===== src/rtl/hnf_pcrd_grant_sched.sv =====
// ----------------------------------------------------------------------------
// hnf_pcrd_grant_sched
//
// PCrdGrant scheduler for the HN-F. Requesters that were sent a RetryAck are
// marked pending here; credits released by the MSHR are counted; one credit
// at a time is granted to a pending requester, round-robin starting just
// after the previously granted slot, through a valid/ready handshake toward
// the TXRSP path.
//
// Ports:
//   clk             clock
//   rst             asynchronous, active-high reset
//   retry_set_vec   per-slot one-cycle pulses marking a slot as retried
//   crd_free        one-cycle pulse, one MSHR credit released
//   pcrd_ready      TXRSP accepts the current PCrdGrant
//   pcrd_valid      PCrdGrant request valid
//   pcrd_entry_ptr  one-hot slot being granted (zero when no grant is held)
//   pend_vec        registered pending-retry bits
//   crd_cnt         registered count of available credits
//   crd_ovf_err     sticky: a credit arrived while the counter was full
// ----------------------------------------------------------------------------
module hnf_pcrd_grant_sched #(
    parameter int HNF_MSHR_RNF_NUM_PARAM = 4,
    parameter int CRD_CNT_WIDTH          = 4
) (
    input  logic                              clk,
    input  logic                              rst,
    input  logic [HNF_MSHR_RNF_NUM_PARAM-1:0] retry_set_vec,
    input  logic                              crd_free,
    input  logic                              pcrd_ready,
    output logic                              pcrd_valid,
    output logic [HNF_MSHR_RNF_NUM_PARAM-1:0] pcrd_entry_ptr,
    output logic [HNF_MSHR_RNF_NUM_PARAM-1:0] pend_vec,
    output logic [CRD_CNT_WIDTH-1:0]          crd_cnt,
    output logic                              crd_ovf_err
);

    localparam int ENTRIES_NUM = HNF_MSHR_RNF_NUM_PARAM;

    localparam logic [1:0] ST_IDLE  = 2'd0;
    localparam logic [1:0] ST_SEL   = 2'd1;
    localparam logic [1:0] ST_GRANT = 2'd2;

    localparam logic [CRD_CNT_WIDTH-1:0] MAX_CRD = '1;

    logic [1:0]             state;
    logic [1:0]             state_nxt;
    logic [ENTRIES_NUM-1:0] start_mask;
    logic [ENTRIES_NUM-1:0] masked_vec;
    logic [ENTRIES_NUM-1:0] sel_src;
    logic [ENTRIES_NUM-1:0] sel_onehot;
    logic [ENTRIES_NUM-1:0] above_mask;
    logic                   have_work;
    logic                   handshake;

    // A grant may be started only with at least one pending slot and credit.
    assign have_work  = (pend_vec != '0) && (crd_cnt != '0);
    assign pcrd_valid = (state == ST_GRANT);
    assign handshake  = pcrd_valid && pcrd_ready;

    // Round-robin pick: prefer pending slots above the last grant, otherwise
    // wrap to the lowest pending slot.
    always_comb begin
        logic found;
        masked_vec = pend_vec & start_mask;
        sel_src    = (masked_vec != '0) ? masked_vec : pend_vec;
        sel_onehot = '0;
        found      = 1'b0;
        for (int unsigned i = 0; i < ENTRIES_NUM; i++) begin
            if (sel_src[i] && !found) begin
                sel_onehot[i] = 1'b1;
                found         = 1'b1;
            end
        end
    end

    // Bits strictly above the slot currently being granted; empty when the
    // top slot is granted, which makes the next pick start from slot 0.
    always_comb begin
        logic seen;
        above_mask = '0;
        seen       = 1'b0;
        for (int unsigned i = 0; i < ENTRIES_NUM; i++) begin
            above_mask[i] = seen;
            if (pcrd_entry_ptr[i]) begin
                seen = 1'b1;
            end
        end
    end

    always_comb begin
        state_nxt = state;
        case (state)
            ST_IDLE: begin
                if (have_work) begin
                    state_nxt = ST_SEL;
                end
            end
            ST_SEL: begin
                state_nxt = have_work ? ST_GRANT : ST_IDLE;
            end
            ST_GRANT: begin
                if (handshake) begin
                    state_nxt = ST_IDLE;
                end
            end
            default: state_nxt = ST_IDLE;
        endcase
    end

    always_ff @(posedge clk or posedge rst) begin
        if (rst) begin
            state <= ST_IDLE;
        end else begin
            state <= state_nxt;
        end
    end

    // Pointer is loaded in SEL and held through backpressure until accepted.
    always_ff @(posedge clk or posedge rst) begin
        if (rst) begin
            pcrd_entry_ptr <= '0;
        end else if (state == ST_SEL && have_work) begin
            pcrd_entry_ptr <= sel_onehot;
        end else if (handshake) begin
            pcrd_entry_ptr <= '0;
        end
    end

    always_ff @(posedge clk or posedge rst) begin
        if (rst) begin
            start_mask <= '0;
        end else if (handshake) begin
            start_mask <= above_mask;
        end
    end

    // A new retry on the slot being granted in the same cycle wins, so the
    // set term is applied after the clear.
    always_ff @(posedge clk or posedge rst) begin
        if (rst) begin
            pend_vec <= '0;
        end else begin
            pend_vec <= (pend_vec & ~(handshake ? pcrd_entry_ptr : '0)) | retry_set_vec;
        end
    end

    // Simultaneous release and grant cancel out; a release into a full
    // counter saturates and is flagged.
    always_ff @(posedge clk or posedge rst) begin
        if (rst) begin
            crd_cnt     <= '0;
            crd_ovf_err <= 1'b0;
        end else begin
            case ({crd_free, handshake})
                2'b10: begin
                    if (crd_cnt == MAX_CRD) begin
                        crd_ovf_err <= 1'b1;
                    end else begin
                        crd_cnt <= crd_cnt + 1'b1;
                    end
                end
                2'b01: crd_cnt <= crd_cnt - 1'b1;
                default: ;
            endcase
        end
    end

endmodule

===== config.mk =====
export PLATFORM = ihp-sg13g2
export DESIGN_NAME = hnf_pcrd_grant_sched
export DESIGN_NICKNAME = d
export VERILOG_FILES = /design/src/rtl/hnf_pcrd_grant_sched.sv
export SDC_FILE = /design/constraint.sdc
export NUM_CORES = 1
export LEC_CHECK = 0
export ABC_AREA = 1
export BUFFER_PORTS_ARGS = -buffer_cell sg13g2_buf_4
export CORE_AREA = 20 20 83 86
export CTS_CLUSTER_DIAMETER = 100
export DETAILED_ROUTE_END_ITERATION = 8
export DIE_AREA = 0 0 103 106
export PLACE_DENSITY_LB_ADDON = 0.12
export SYNTH_ARGS = -nofsm -noshare
export SYNTH_HDL_FRONTEND = slang
export SYNTH_SLANG_ARGS = --single-unit

===== constraint.sdc =====
create_clock -name clk -period 1.1 [get_ports clk]
set_clock_uncertainty 0.15 [all_clocks]
set_input_delay 0.275 -clock clk [delete_from_list [all_inputs] [get_ports clk]]
set_output_delay 0.275 -clock clk [all_outputs]
set_load 0.02 [all_outputs]

* Word level (Yosys, flattened, before mapping)
Index checks and enable logic that the tools add are counted.
Word-level totals: flip-flop bits (word level) 18, bits of input ports 8
Operators by class: reduce and logical (&&, ||, !) cells 18, bitwise operators 4, mux-type cells 19, add/subtract/negate cells 2, eq/ne operators 8
Operators with widths (number):
- $mux W4 | 5
- $reduce_bool A4 Y1 | 3
- $mux W1 | 9
- $and A4 B4 Y4 | 2
- $pmux W4 S2 | 1
- $logic_and A1 B1 Y1 | 6
- $mux W2 | 3
- $pmux W2 S3 | 1
- $reduce_and A2 Y1 | 3
- $add A4 B1 Y4 const B | 1
- $eq A2 B1 Y1 const B | 2
- $eq A2 B2 Y1 const B | 2
- $eq A4 B4 Y1 const B | 1
- $ne A2 B2 Y1 const B | 2
- $not A4 Y4 | 1
- $or A4 B4 Y4 | 1
- $reduce_bool A2 Y1 | 2
- $sub A4 B1 Y4 const B | 1
- $logic_not A1 Y1 | 3
- $logic_not A2 Y1 | 1
- $ne A2 B1 Y1 const B | 1

* Depth between registers and ports, before layout
Gate-level depths: netlist of run 1.
word-level depth 14, gate-level depth with buffers 10, depth with buffers taken out 10

* Worst setup path after synthesis of run 1
Ideal clock, no wire load.
kind register to register, from register state[1], to register crd_cnt[3], required time 0.832 ns, clock period less this slack 1.186 ns, library setup time 0.118 ns, data arrival time 0.918 ns, stages on the path, launching flop included 9, slack -0.086 ns, cell sequence dfrbpq_1 -> inv_4 -> nor2_2 -> nand3_1 -> nor2_1 -> a21oi_2 -> o21ai_1 -> nand3_1 -> nand2_1
Between the ends: cells in the longest elaborated chain, start to end 5, elaborated cells on any way between the ends 8, those cells by class 4 x eq/ne; 1 x mux; 3 x reduce/logical
RTL lines:
- start: declaration | RTL line 46 | logic [1:0] state;
- start signal: assignment | RTL line 115 | state <= state_nxt;
- $eq A2 B2 Y1 * | RTL line 58 | assign pcrd_valid = (state == ST_GRANT);
- net pcrd_valid | RTL line 31 | output logic pcrd_valid,
- $logic_and A1 B1 Y1 * | RTL line 59 | assign handshake = pcrd_valid && pcrd_ready;
- $eq A2 B2 Y1 or $eq A2 B1 Y1 (tied branches) | RTL line 155 | case ({crd_free, handshake})
- $ne A2 B2 Y1 (no line) or $reduce_bool A2 Y1 (tied branches)
- $reduce_and A2 Y1 (no line)
- end signal: assignment | RTL line 160 | crd_cnt <= crd_cnt + 1'b1;
- end signal: assignment | RTL line 163 | 2'b01: crd_cnt <= crd_cnt - 1'b1;
- end: declaration | RTL line 34 | output logic [CRD_CNT_WIDTH-1:0] crd_cnt,
Mark *: on every way through the listed nets, which the timed path passes. The rest lies on a longest branch. A chain may end at the register's enable or synchronous reset.

* Worst setup path in the final report of run 1
from register pend_vec[3], to register pcrd_entry_ptr[2]
Between the ends: cells in the longest elaborated chain, start to end 11, elaborated cells on any way between the ends 15, those cells by class 5 x mux; 1 x bitwise; 9 x reduce/logical
RTL lines:
- start: declaration | RTL line 33 | output logic [HNF_MSHR_RNF_NUM_PARAM-1:0] pend_vec,
- start signal: assignment | RTL line 144 | pend_vec <= (pend_vec & ~(handshake ? pcrd_entry_ptr : '0)) | retry_set_vec;
- $and A4 B4 Y4 | RTL line 65 | masked_vec = pend_vec & start_mask;
- $reduce_bool A4 Y1 | RTL line 66 | sel_src = (masked_vec != '0) ? masked_vec : pend_vec;
- $mux W4 | RTL line 66
- $mux W1 | RTL line 70 | if (sel_src[i] && !found) begin
- $logic_not A1 Y1 | RTL line 70
- $logic_and A1 B1 Y1 | RTL line 70
- $mux W1 | RTL line 70
- $logic_not A1 Y1 | RTL line 70
- $logic_and A1 B1 Y1 | RTL line 70
- $mux W1 | RTL line 70
- $mux W4 | RTL line 123 | end else if (state == ST_SEL && have_work) begin
- end signal: assignment | RTL line 124 | pcrd_entry_ptr <= sel_onehot;
- end: declaration | RTL line 32 | output logic [HNF_MSHR_RNF_NUM_PARAM-1:0] pcrd_entry_ptr,
Parallel ways exist; a longest one is shown, timed or not.

==> results of run 1 <==
through the flow:
stage | area (sq um) | total power, W | hold slack (ps) | instances
final | 2486 | 0.002766 | 89.18 | 179
after detailed placement | 2201 | 0.002311 | 128.3 | 160
after global placement | 2201 | 0.002289 | 126.4 | 160
after global routing | 2486 | 0.002951 | 66.52 | 179
after CTS | 2370 | 0.002660 | 85.52 | 176
after floorplan | 1695 | 0.001883 | 106.0 | 118
layer usage:
layer | global-route usage (%) | share of wire (%) | vias up
Metal2 | 12.18 | 56 | 388
Metal4 | 0 | 0.95 | 0
Metal3 | 7.439 | 43 | 8
Metal5 | 0 | 0 | -
Metal1 | - | - | 506
power breakdown:
group / switching, W / internal (W)
sequential: 0.0000866 / 0.00121
clock: 0.000141 / 0.0000957
combinational: 0.000626 / 0.000606
worst max path at each step:
| stage | start | end | slack, ps | depth (start not counted) |
|---|---|---|---|---|
| global placement | pcrd_ready | crd_cnt[3] | -100 | 9 |
| CTS | crd_cnt[3] | pcrd_entry_ptr[3] | -6 | 6 |
| floorplan | state[1] | crd_cnt[3] | -80 | 8 |
| finish | pend_vec[3] | pcrd_entry_ptr[2] | -10 | 6 |
| global route | pend_vec[0] | pcrd_entry_ptr[3] | -110 | 6 |
| detailed placement | crd_free | crd_cnt[3] | -140 | 10 |
Yosys cell counts (all sizes together):
cell    number  area [sq um]
dfrbpq      18         881.8
nand4        3         32.66
nor3         3         27.22
nor2        14         108.9
xnor2        2         29.03
buf          1         7.258
a21o         2         25.40
inv         28         157.9
o21ai       13         117.9
nand3       10         90.72
nand2b       4         36.29
a21oi        4         41.73
nor2b        1         9.072
nand2       15         112.5
cell families (layout without fill, tap and decap cells):
family                 after synthesis  after routing
AND/OR/NAND/NOR                     50             50
buffers and inverters               29             90
AO/OA/AOI/OAI                       19             19
flip-flops                          18             18
XOR/XNOR                             2              2
worst max-delay path: cells and delay by family, from the launching register on:
family	cells	cell delay (ps)
AND/OR/NAND/NOR	3	390
flip-flops	1	200
buffers and inverters	2	130
AO/OA/AOI/OAI	1	100
timing repair:
| action | CTS | global route |
|---|---|---|
| setup buffers | 9 | 5 |
| pin swaps | 7 | 6 |
| resized for setup | 16 | 18 |
| endpoints found under the setup margin | 8 | 13 |
sequential cells by signal, summed over array words and instances (netlist names):
signal	cells
pcrd_entry_ptr	4
start_mask	3
pend_vec	4
crd_ovf_err	1
crd_cnt	4
state	2
area by class of cell:
type | count | area, sq um | area share, %
inverters | 28 | 172.4 | 6.934
multi-input cells | 71 | 696.7 | 28.03
flip-flops and latches | 18 | 898.1 | 36.13
clock inverters | 2 | 10.89 | 0.4380
clock buffers | 5 | 45.36 | 1.825
repair buffers | 55 | 662.3 | 26.64
==> results.cfg, run 1 <==
[synthesis]
syn_area_sq_um = 1678
synth-compound-area-share_pct = 11.03
yosysSeqAreaShare_pct = 52.54
synth-seq-cells = 18
syn_inst = 118
synth.area.mux_share_pct = 0
synth_xor_area_share_pct = 1.730
synth_simple_gate_area_share_pct = 24.86
avgSynthCellArea_sq_um = 14.22
syn_nets = 126
yosysWarnings = 1
netlist-cell-type-count = 18
synth_comb_area_leader = simple AND/OR/NAND/NOR gates

[global_routing]
grt_pass1_wl_um = 5536
grtUsageTotal_pct = 4.730
grt_max_degree = 9
antenna_found_initial = 0
first_global_vias = 965
overflow = 0

[worst_setup_path]
cp-start-kind = flop
crit_path_cell_trace = inv_4, nand4_1, nand4_1, buf_1, nand2_2, o21ai_1
cp_slowest_cell = dfrbpq_2
path_max_fanout = 4
cp_data_arrival_time_ps = 1010
slowest_delay_ps = 200
r2r_start = pend_vec[3]
regToRegSetupSlack_ps = -10
end_kind = flop
criticalPathCategory = flop to flop
cp_common_cell = nand4_1
cp_data_required_time_ps = 1000
reg2reg_to = pcrd_entry_ptr[2]
ff2ff_path_depth = 6

[clocking]
cts-root-buf = buf_2
htreeDepth = 2
cts_hold_buffers = 0
clockBufferDepth = 2
cts_tree = built
cts.sinks = 18
clk_pin_slew_ps = 50
numCtsBuffers = 5
clock_latency_ps = 190

[floorplan]
die_w_um = 103
start_util_pct = 44.47
core_sq_um = 3774
die_y_um = 106
well_tap_count = 0
num_rows = 16
fp.dieArea_sq_um = 10920
ioPinCount = 22

[sta]
clock.fmax_mhz = 901.0
period_needed_ps = 1110
setup_slack_ps = -9.920
setup-violations-final = 1
fin_setup_tns_ps = -9.920
hold_violations = 0
drv_slew = 0
rsz0062_at_grt = true
drv_fanout = 0
period_share_pct = 100.9
slew_headroom_pct = 90.82
worstMarginPinSlew_ps = 230.2

[placed_design]
dp_hpwl_um = 2581
place_ws_ps = -144.6
port_buffers = 21
place_congestion = 0.5018

[min_path]
whs_path_depth = 3
holdPathEnd = pend_vec[0]
hold_path.startpoint = retry_set_vec[0]
holdCritPathClass = input pin to flop

[cells_and_area]
num_antenna_cells = 0
fin_util_pct = 65.87
area_delta_synth_final_pct = 48.11
nFillCells = 192
final_cell_mix = buf_1, inv_1, buf_4, o21ai_1
drive_above_1_share_pct = 39.66
final_common_cell = buf_1
layout.nets = 187

[route]
wirelength_metal2_um = 1881
dr_wl_metal4_um = 32
dr.pass1.iters = 4
metal3WireLength_um = 1453
num_vias = 902
antenna_left = 0
drc = 0
wl_um = 3367
drt_iter0_markers = 26
wl_per_cell_um = 18.81
vias_per_cell = 5.039

[pwr]
leakage_nw = 100.1
peakVddDrop_mv = 10.62
power_density_nw_per_um2 = 1113

[run_status]
violations = negative setup slack
status = finished, violations left

[run]
max_cap_viol_count = 0
Note: power is estimated with default switching activity, not from simulation.
==> run 2: changes to the inputs <==
--- a/config.mk
+++ b/config.mk
@@ -5,12 +5,13 @@
 export SDC_FILE = /design/constraint.sdc
 export NUM_CORES = 1
 export LEC_CHECK = 0
-export ABC_AREA = 1
 export BUFFER_PORTS_ARGS = -buffer_cell sg13g2_buf_4
+export CAP_MARGIN = 20
 export CORE_AREA = 20 20 83 86
 export CTS_CLUSTER_DIAMETER = 100
 export DETAILED_ROUTE_END_ITERATION = 8
 export DIE_AREA = 0 0 103 106
+export MAX_ROUTING_LAYER = Metal4
 export PLACE_DENSITY_LB_ADDON = 0.12
 export SYNTH_ARGS = -nofsm -noshare
 export SYNTH_HDL_FRONTEND = slang
==> run 2 against run 1 <==
Via count fell by 0.67%. Sequential cell count did not move. Fmax rose by 3.5%. The flow now finishes without violations. Critical path depth fell by 3. Count of clock-buffer cells in the layout did not move. Largest power group unchanged. Non-clock buffer count fell by 5. Synthesized cell count fell by 14%. Core utilization fell by 4.5 points. Register-to-register slack improved by 40 ps. Critical endpoint is now pcrd_valid. First-iteration DRC count rose by 130%. Setup slack improved by 38 ps. Sequential power barely moved.
==> results.cfg, run 2 <==
[run_status]
status = finished, final reports clean

[placed_design]
placed_area_sq_um = 2190
dp_hpwl_um = 2778
port_buffers = 21
place_congestion = 0.6288
place_ws_ps = -118.3

[sta]
hold_violations = 0
slew_headroom_pct = 93.15
period_needed_ps = 1072
drv_fanout = 0
hold_ws_ps = 92.41
period_share_pct = 97.48
setup-violations-final = 0
drv_slew = 0
rsz0062_at_grt = true
worstMarginPinSlew_ps = 171.9
setup_slack_ps = 27.73
clock.fmax_mhz = 932.6

[synthesis]
syn_area_sq_um = 1747
syn_inst = 101
yosysSeqAreaShare_pct = 50.47
netlist-cell-type-count = 29
avgSynthCellArea_sq_um = 17.30
yosysTopAreaCellShare_pct = 50.47
synth-seq-cells = 18
synth_area_leaders = dfrbpq_1, o21ai_1, a21o_1
syn_nets = 109
yosysMostFrequentCell = dfrbpq_1
synth_area_leader_cell = dfrbpq_1
synthFlopType = dfrbpq_1
synth_common_cells = dfrbpq_1, o21ai_1, nand2_1
yosysWarnings = 1

[clocking]
htreeDepth = 2
cts_tree = built
cts.sinks = 18
clock_latency_ps = 190
cts-root-buf = buf_2
numCtsBuffers = 5
clk_pin_slew_ps = 50
clockBufferDepth = 2

[worst_setup_path]
cp-start-kind = flop
cp_data_required_time_ps = 670
regToRegSetupSlack_ps = 30
path_max_fanout = 3
cp_data_arrival_time_ps = 650
end_kind = output port
criticalPathCategory = flop to output port

[pwr]
power_density_nw_per_um2 = 1098
peakVddDrop_mv = 24.81
leakage_nw = 107.0

[floorplan]
start_util_pct = 46.30
ioPinCount = 22
core_sq_um = 3774
well_tap_count = 0
fp.dieArea_sq_um = 10920
num_rows = 16
die_y_um = 106
die_w_um = 103

[global_routing]
grtUsagemetal4_pct = 0
grt_busiest_layer = Metal2
grt_pass1_wl_um = 5544
grtUsageTotal_pct = 6.632
antenna_found_initial = 0
grt.metal2_usage_pct = 13.29
grt_max_degree = 9
first_global_vias = 852
use_metal3_pct = 6.616
overflow = 0

[cells_and_area]
num_antenna_cells = 0
reg_top3 = crd_cnt x4, pcrd_entry_ptr x4, pend_vec x4
final_cell_mix = buf_4, buf_1, dfrbpq_1, buf_2
area_delta_synth_final_pct = 32.50
layout.nets = 160
drive_above_1_share_pct = 31.58
design_area_sq_um = 2315
final_common_cell = buf_4

[run]
max_cap_viol_count = 0

[min_path]
holdCritPathClass = input pin to flop

[route]
drt_iter0_markers = 59
wl_um = 3501
antenna_left = 0
vias_per_cell = 5.895
wl_per_cell_um = 23.03
drc = 0
num_vias = 896
dr.pass1.iters = 4
-- run 2: path summary, 6_finish.rpt --
path,to,startpoint,cells after the start
max reg2reg,crd_cnt[3],state[1],6
min in group asynchronous,crd_cnt[0],rst,2
min reg2reg,crd_ovf_err,crd_ovf_err,2
min,pend_vec[3],retry_set_vec[3],2
max in group asynchronous,pcrd_entry_ptr[2],rst,3
max,pcrd_valid,state[0],3
-- run 2: logic make-up after synthesis --
| family | Yosys count | synth area share [%] |
|---|---|---|
| compound gates | 27 | 16.40 |
| mux | 1 | 1.142 |
| flops | 18 | 50.47 |
| simple gates | 41 | 23.37 |
| buf+inv | 14 | 8.619 |
-- run 2: critical path: stages, from the launching register on --
cell,delay (ps)
dfrbpq_2,190
buf_2,80
nor2b_2,80
buf_8,100
-- run 2: timing repair --
| item | CTS | global route |
|---|---|---|
| pin swaps | 1 | 6 |
| setup buffers | 1 | 5 |
| setup endpoints to repair | 5 | 11 |
| gates resized for setup | 3 | 6 |
| hold buffers | 0 | 0 |
-- run 2: layer usage --
layer | routed length, um | up-vias
Metal5 | 0 | -
Metal4 | 100 | 0
Metal3 | 1394 | 21
Metal2 | 2005 | 402
Metal1 | - | 473
-- run 2: final cells by class --
class                           instances  area (sq um)
Sequential cell                        18         889.1
Fill cell                             201          1459
Clock buffer                            5         45.36
Multi-Input combinational cell         69         718.5
Inverter                                8         43.55
Clock inverter                          2         10.89
Timing Repair Buffer                   50         607.8
-- run 2: stage by stage --
stage,TNS (ps),total power (W),utilization [%],instances
detailed placement,-613.7,0.002248,58.03,140
finish,0,0.002542,61.35,152
CTS,0,0.002513,60.10,147
global placement,-422.0,0.002229,58.03,140
floorplan,0,0.001884,-,101
global route,-108.0,0.002700,61.35,152
-- run 2: power by group --
group / internal (W) / switching (W)
clock network: 0.0000957 / 0.000140
logic: 0.000543 / 0.000483
registers: 0.00116 / 0.000122
==> run 3: changes to the inputs <==
--- a/config.mk
+++ b/config.mk
@@ -5,7 +5,7 @@
 export SDC_FILE = /design/constraint.sdc
 export NUM_CORES = 1
 export LEC_CHECK = 0
-export BUFFER_PORTS_ARGS = -buffer_cell sg13g2_buf_4
+export BUFFER_PORTS_ARGS = -buffer_cell sg13g2_buf_2
 export CAP_MARGIN = 20
 export CORE_AREA = 20 20 83 86
 export CTS_CLUSTER_DIAMETER = 100
@@ -13,6 +13,7 @@
 export DIE_AREA = 0 0 103 106
 export MAX_ROUTING_LAYER = Metal4
 export PLACE_DENSITY_LB_ADDON = 0.12
+export RECOVER_POWER = 100
 export SYNTH_ARGS = -nofsm -noshare
 export SYNTH_HDL_FRONTEND = slang
 export SYNTH_SLANG_ARGS = --single-unit
==> run 3 against run 2 <==
Setup slack improved by 11 ps. Combinational power fell by 16%. Final cell count fell by 3.9%. Critical path type is now flop to flop. Largest cell class unchanged.
==> results.cfg, run 3 (synthesized netlist as in run 2, its figures left out) <==
[worst_setup_path]
ff2ff_path_depth = 5
cp.depth = 5
cp_data_arrival_time_ps = 960
slowest_delay_ps = 220
crit_path_cell_trace = nand3b_1, buf_4, nor3_2, a21oi_2, a221oi_1
cp_top_family = simple AND/OR/NAND/NOR gates
end_kind = flop
cp_data_required_time_ps = 1000
path_buf_inv = 1
criticalPathCategory = flop to flop
cp-start-kind = flop
cp_slowest_cell = dfrbpq_2
path_max_fanout = 5

[cells_and_area]
area_delta_synth_final_pct = 19.94
layout.nets = 154
reg_top3 = crd_cnt x4, pcrd_entry_ptr x4, pend_vec x4
final_cell_mix = buf_2, buf_1, dfrbpq_1, inv_1, o21ai_1
num_antenna_cells = 0
final_common_cell = buf_2
fin_util_pct = 55.53
stdcell_count = 146
drive_above_1_share_pct = 27.40

[min_path]
whs_path_depth = 2
holdCritPathClass = input pin to flop

[floorplan]
well_tap_count = 0
num_rows = 16
core_sq_um = 3774
die_y_um = 106
start_util_pct = 46.30
die_w_um = 103
fp.dieArea_sq_um = 10920
ioPinCount = 22

[route]
metal3WireLength_um = 1311
wl_per_cell_um = 23.41
antenna_left = 0
wl_um = 3418
num_vias = 858
vias_per_cell = 5.877
wirelength_metal2_um = 2088
drc = 0
drt_iter0_markers = 69
dr_wl_metal4_um = 18
dr.pass1.iters = 3
top_layer = Metal4

[pwr]
power_density_nw_per_um2 = 1133
clockPowerShare_pct = 10.2
leakage_nw = 112.3
seqPwrFrac_pct = 53.5
p_int_w = 0.001652
switching_share_pct = 30.39
peakVddDrop_mv = 9.792
pwr-share-comb_pct = 36.3
net-switching-power_w = 0.0007213

[global_routing]
first_global_vias = 859
overflow = 0
grtUsageTotal_pct = 6.443
antenna_found_initial = 0
grt_pass1_wl_um = 5392
grt_max_degree = 9

[sta]
rsz0062_at_grt = true
fin_setup_tns_ps = 0
slew_headroom_pct = 90.94
drv_slew = 0
worstMarginPinSlew_ps = 227.1
drv_fanout = 0
period_share_pct = 96.46
period_needed_ps = 1061
hold_violations = 0
setup-violations-final = 0
clock.fmax_mhz = 942.5

[clocking]
htreeDepth = 2
numCtsBuffers = 5
cts-root-buf = buf_2
cts_tree = built
cts_hold_buffers = 0
clock_latency_ps = 200
cts.sinks = 18
clk_pin_slew_ps = 70
clockBufferDepth = 2

[placed_design]
dp_hpwl_um = 2635
port_buffers = 21
place_inst = 135
place_congestion = 0.5980

[run]
max_cap_viol_count = 0

[run_status]
status = finished, final reports clean
==> run 3: changes by cell type in the layout (fill, tap and decap cells not counted), sizes merged <==
cell | previous run | this run
buf | 55 | 49
==> run 3: power groups by stage <==
stage	clock, W	combinational (W)	sequential (W)
after floorplan	0	0.000553	0.00133
after global placement	0	0.000813	0.00127
after detailed placement	0	0.000827	0.00128
after CTS	0.000252	0.000880	0.00127
after global routing	0.000278	0.000944	0.00129
final	0.000242	0.000861	0.00127
==> run 3: final cells by class <==
class | count | area [sq um]
fillers | 226 | 1678
repair buffers | 44 | 388.3
multi-input cells | 69 | 718.5
inverters | 8 | 43.55
clock buffers | 5 | 45.36
flip-flops and latches | 18 | 889.1
clock inverters | 2 | 10.89
==> run 3: worst paths after layout <==
check / end / from / slack, ps
worst max-delay path: crd_cnt[2] / state[0] / 40
worst min-delay path: pend_vec[3] / retry_set_vec[3] / 90
worst max register to register: crd_cnt[2] / state[0] / 40
worst min register to register: crd_ovf_err / crd_ovf_err / 140
max in group asynchronous: pcrd_entry_ptr[1] / rst / 270
min in group asynchronous: state[0] / rst / 210
==> run 3: timing repair <==
action / CTS / global route
pin swaps: 0 / 3
gates resized for setup: 5 / 4
endpoints found under the setup margin: 2 / 13
setup buffers: 1 / 4
==> run 3: routing by layer <==
| layer | vias up | track usage [%] |
|---|---|---|
| Metal1 | 462 | - |
| Metal2 | 388 | 13.24 |
| Metal3 | 8 | 6.188 |
| Metal4 | 0 | 0 |
| Metal5 | - | - |
==> run 3: per-stage QoR <==
stage | hold WS [ps] | area (sq um) | setup slack (ps) | power [W]
after floorplan | 137.3 | 1747 | 46.97 | 0.001884
final | 91.10 | 2096 | 38.95 | 0.002374
after detailed placement | 127.0 | 1996 | -45.84 | 0.002107
after CTS | 80.45 | 2083 | -3.027 | 0.002398
after global routing | 54.76 | 2096 | -30.65 | 0.002511
after global placement | 125.1 | 1996 | -20.87 | 0.002082
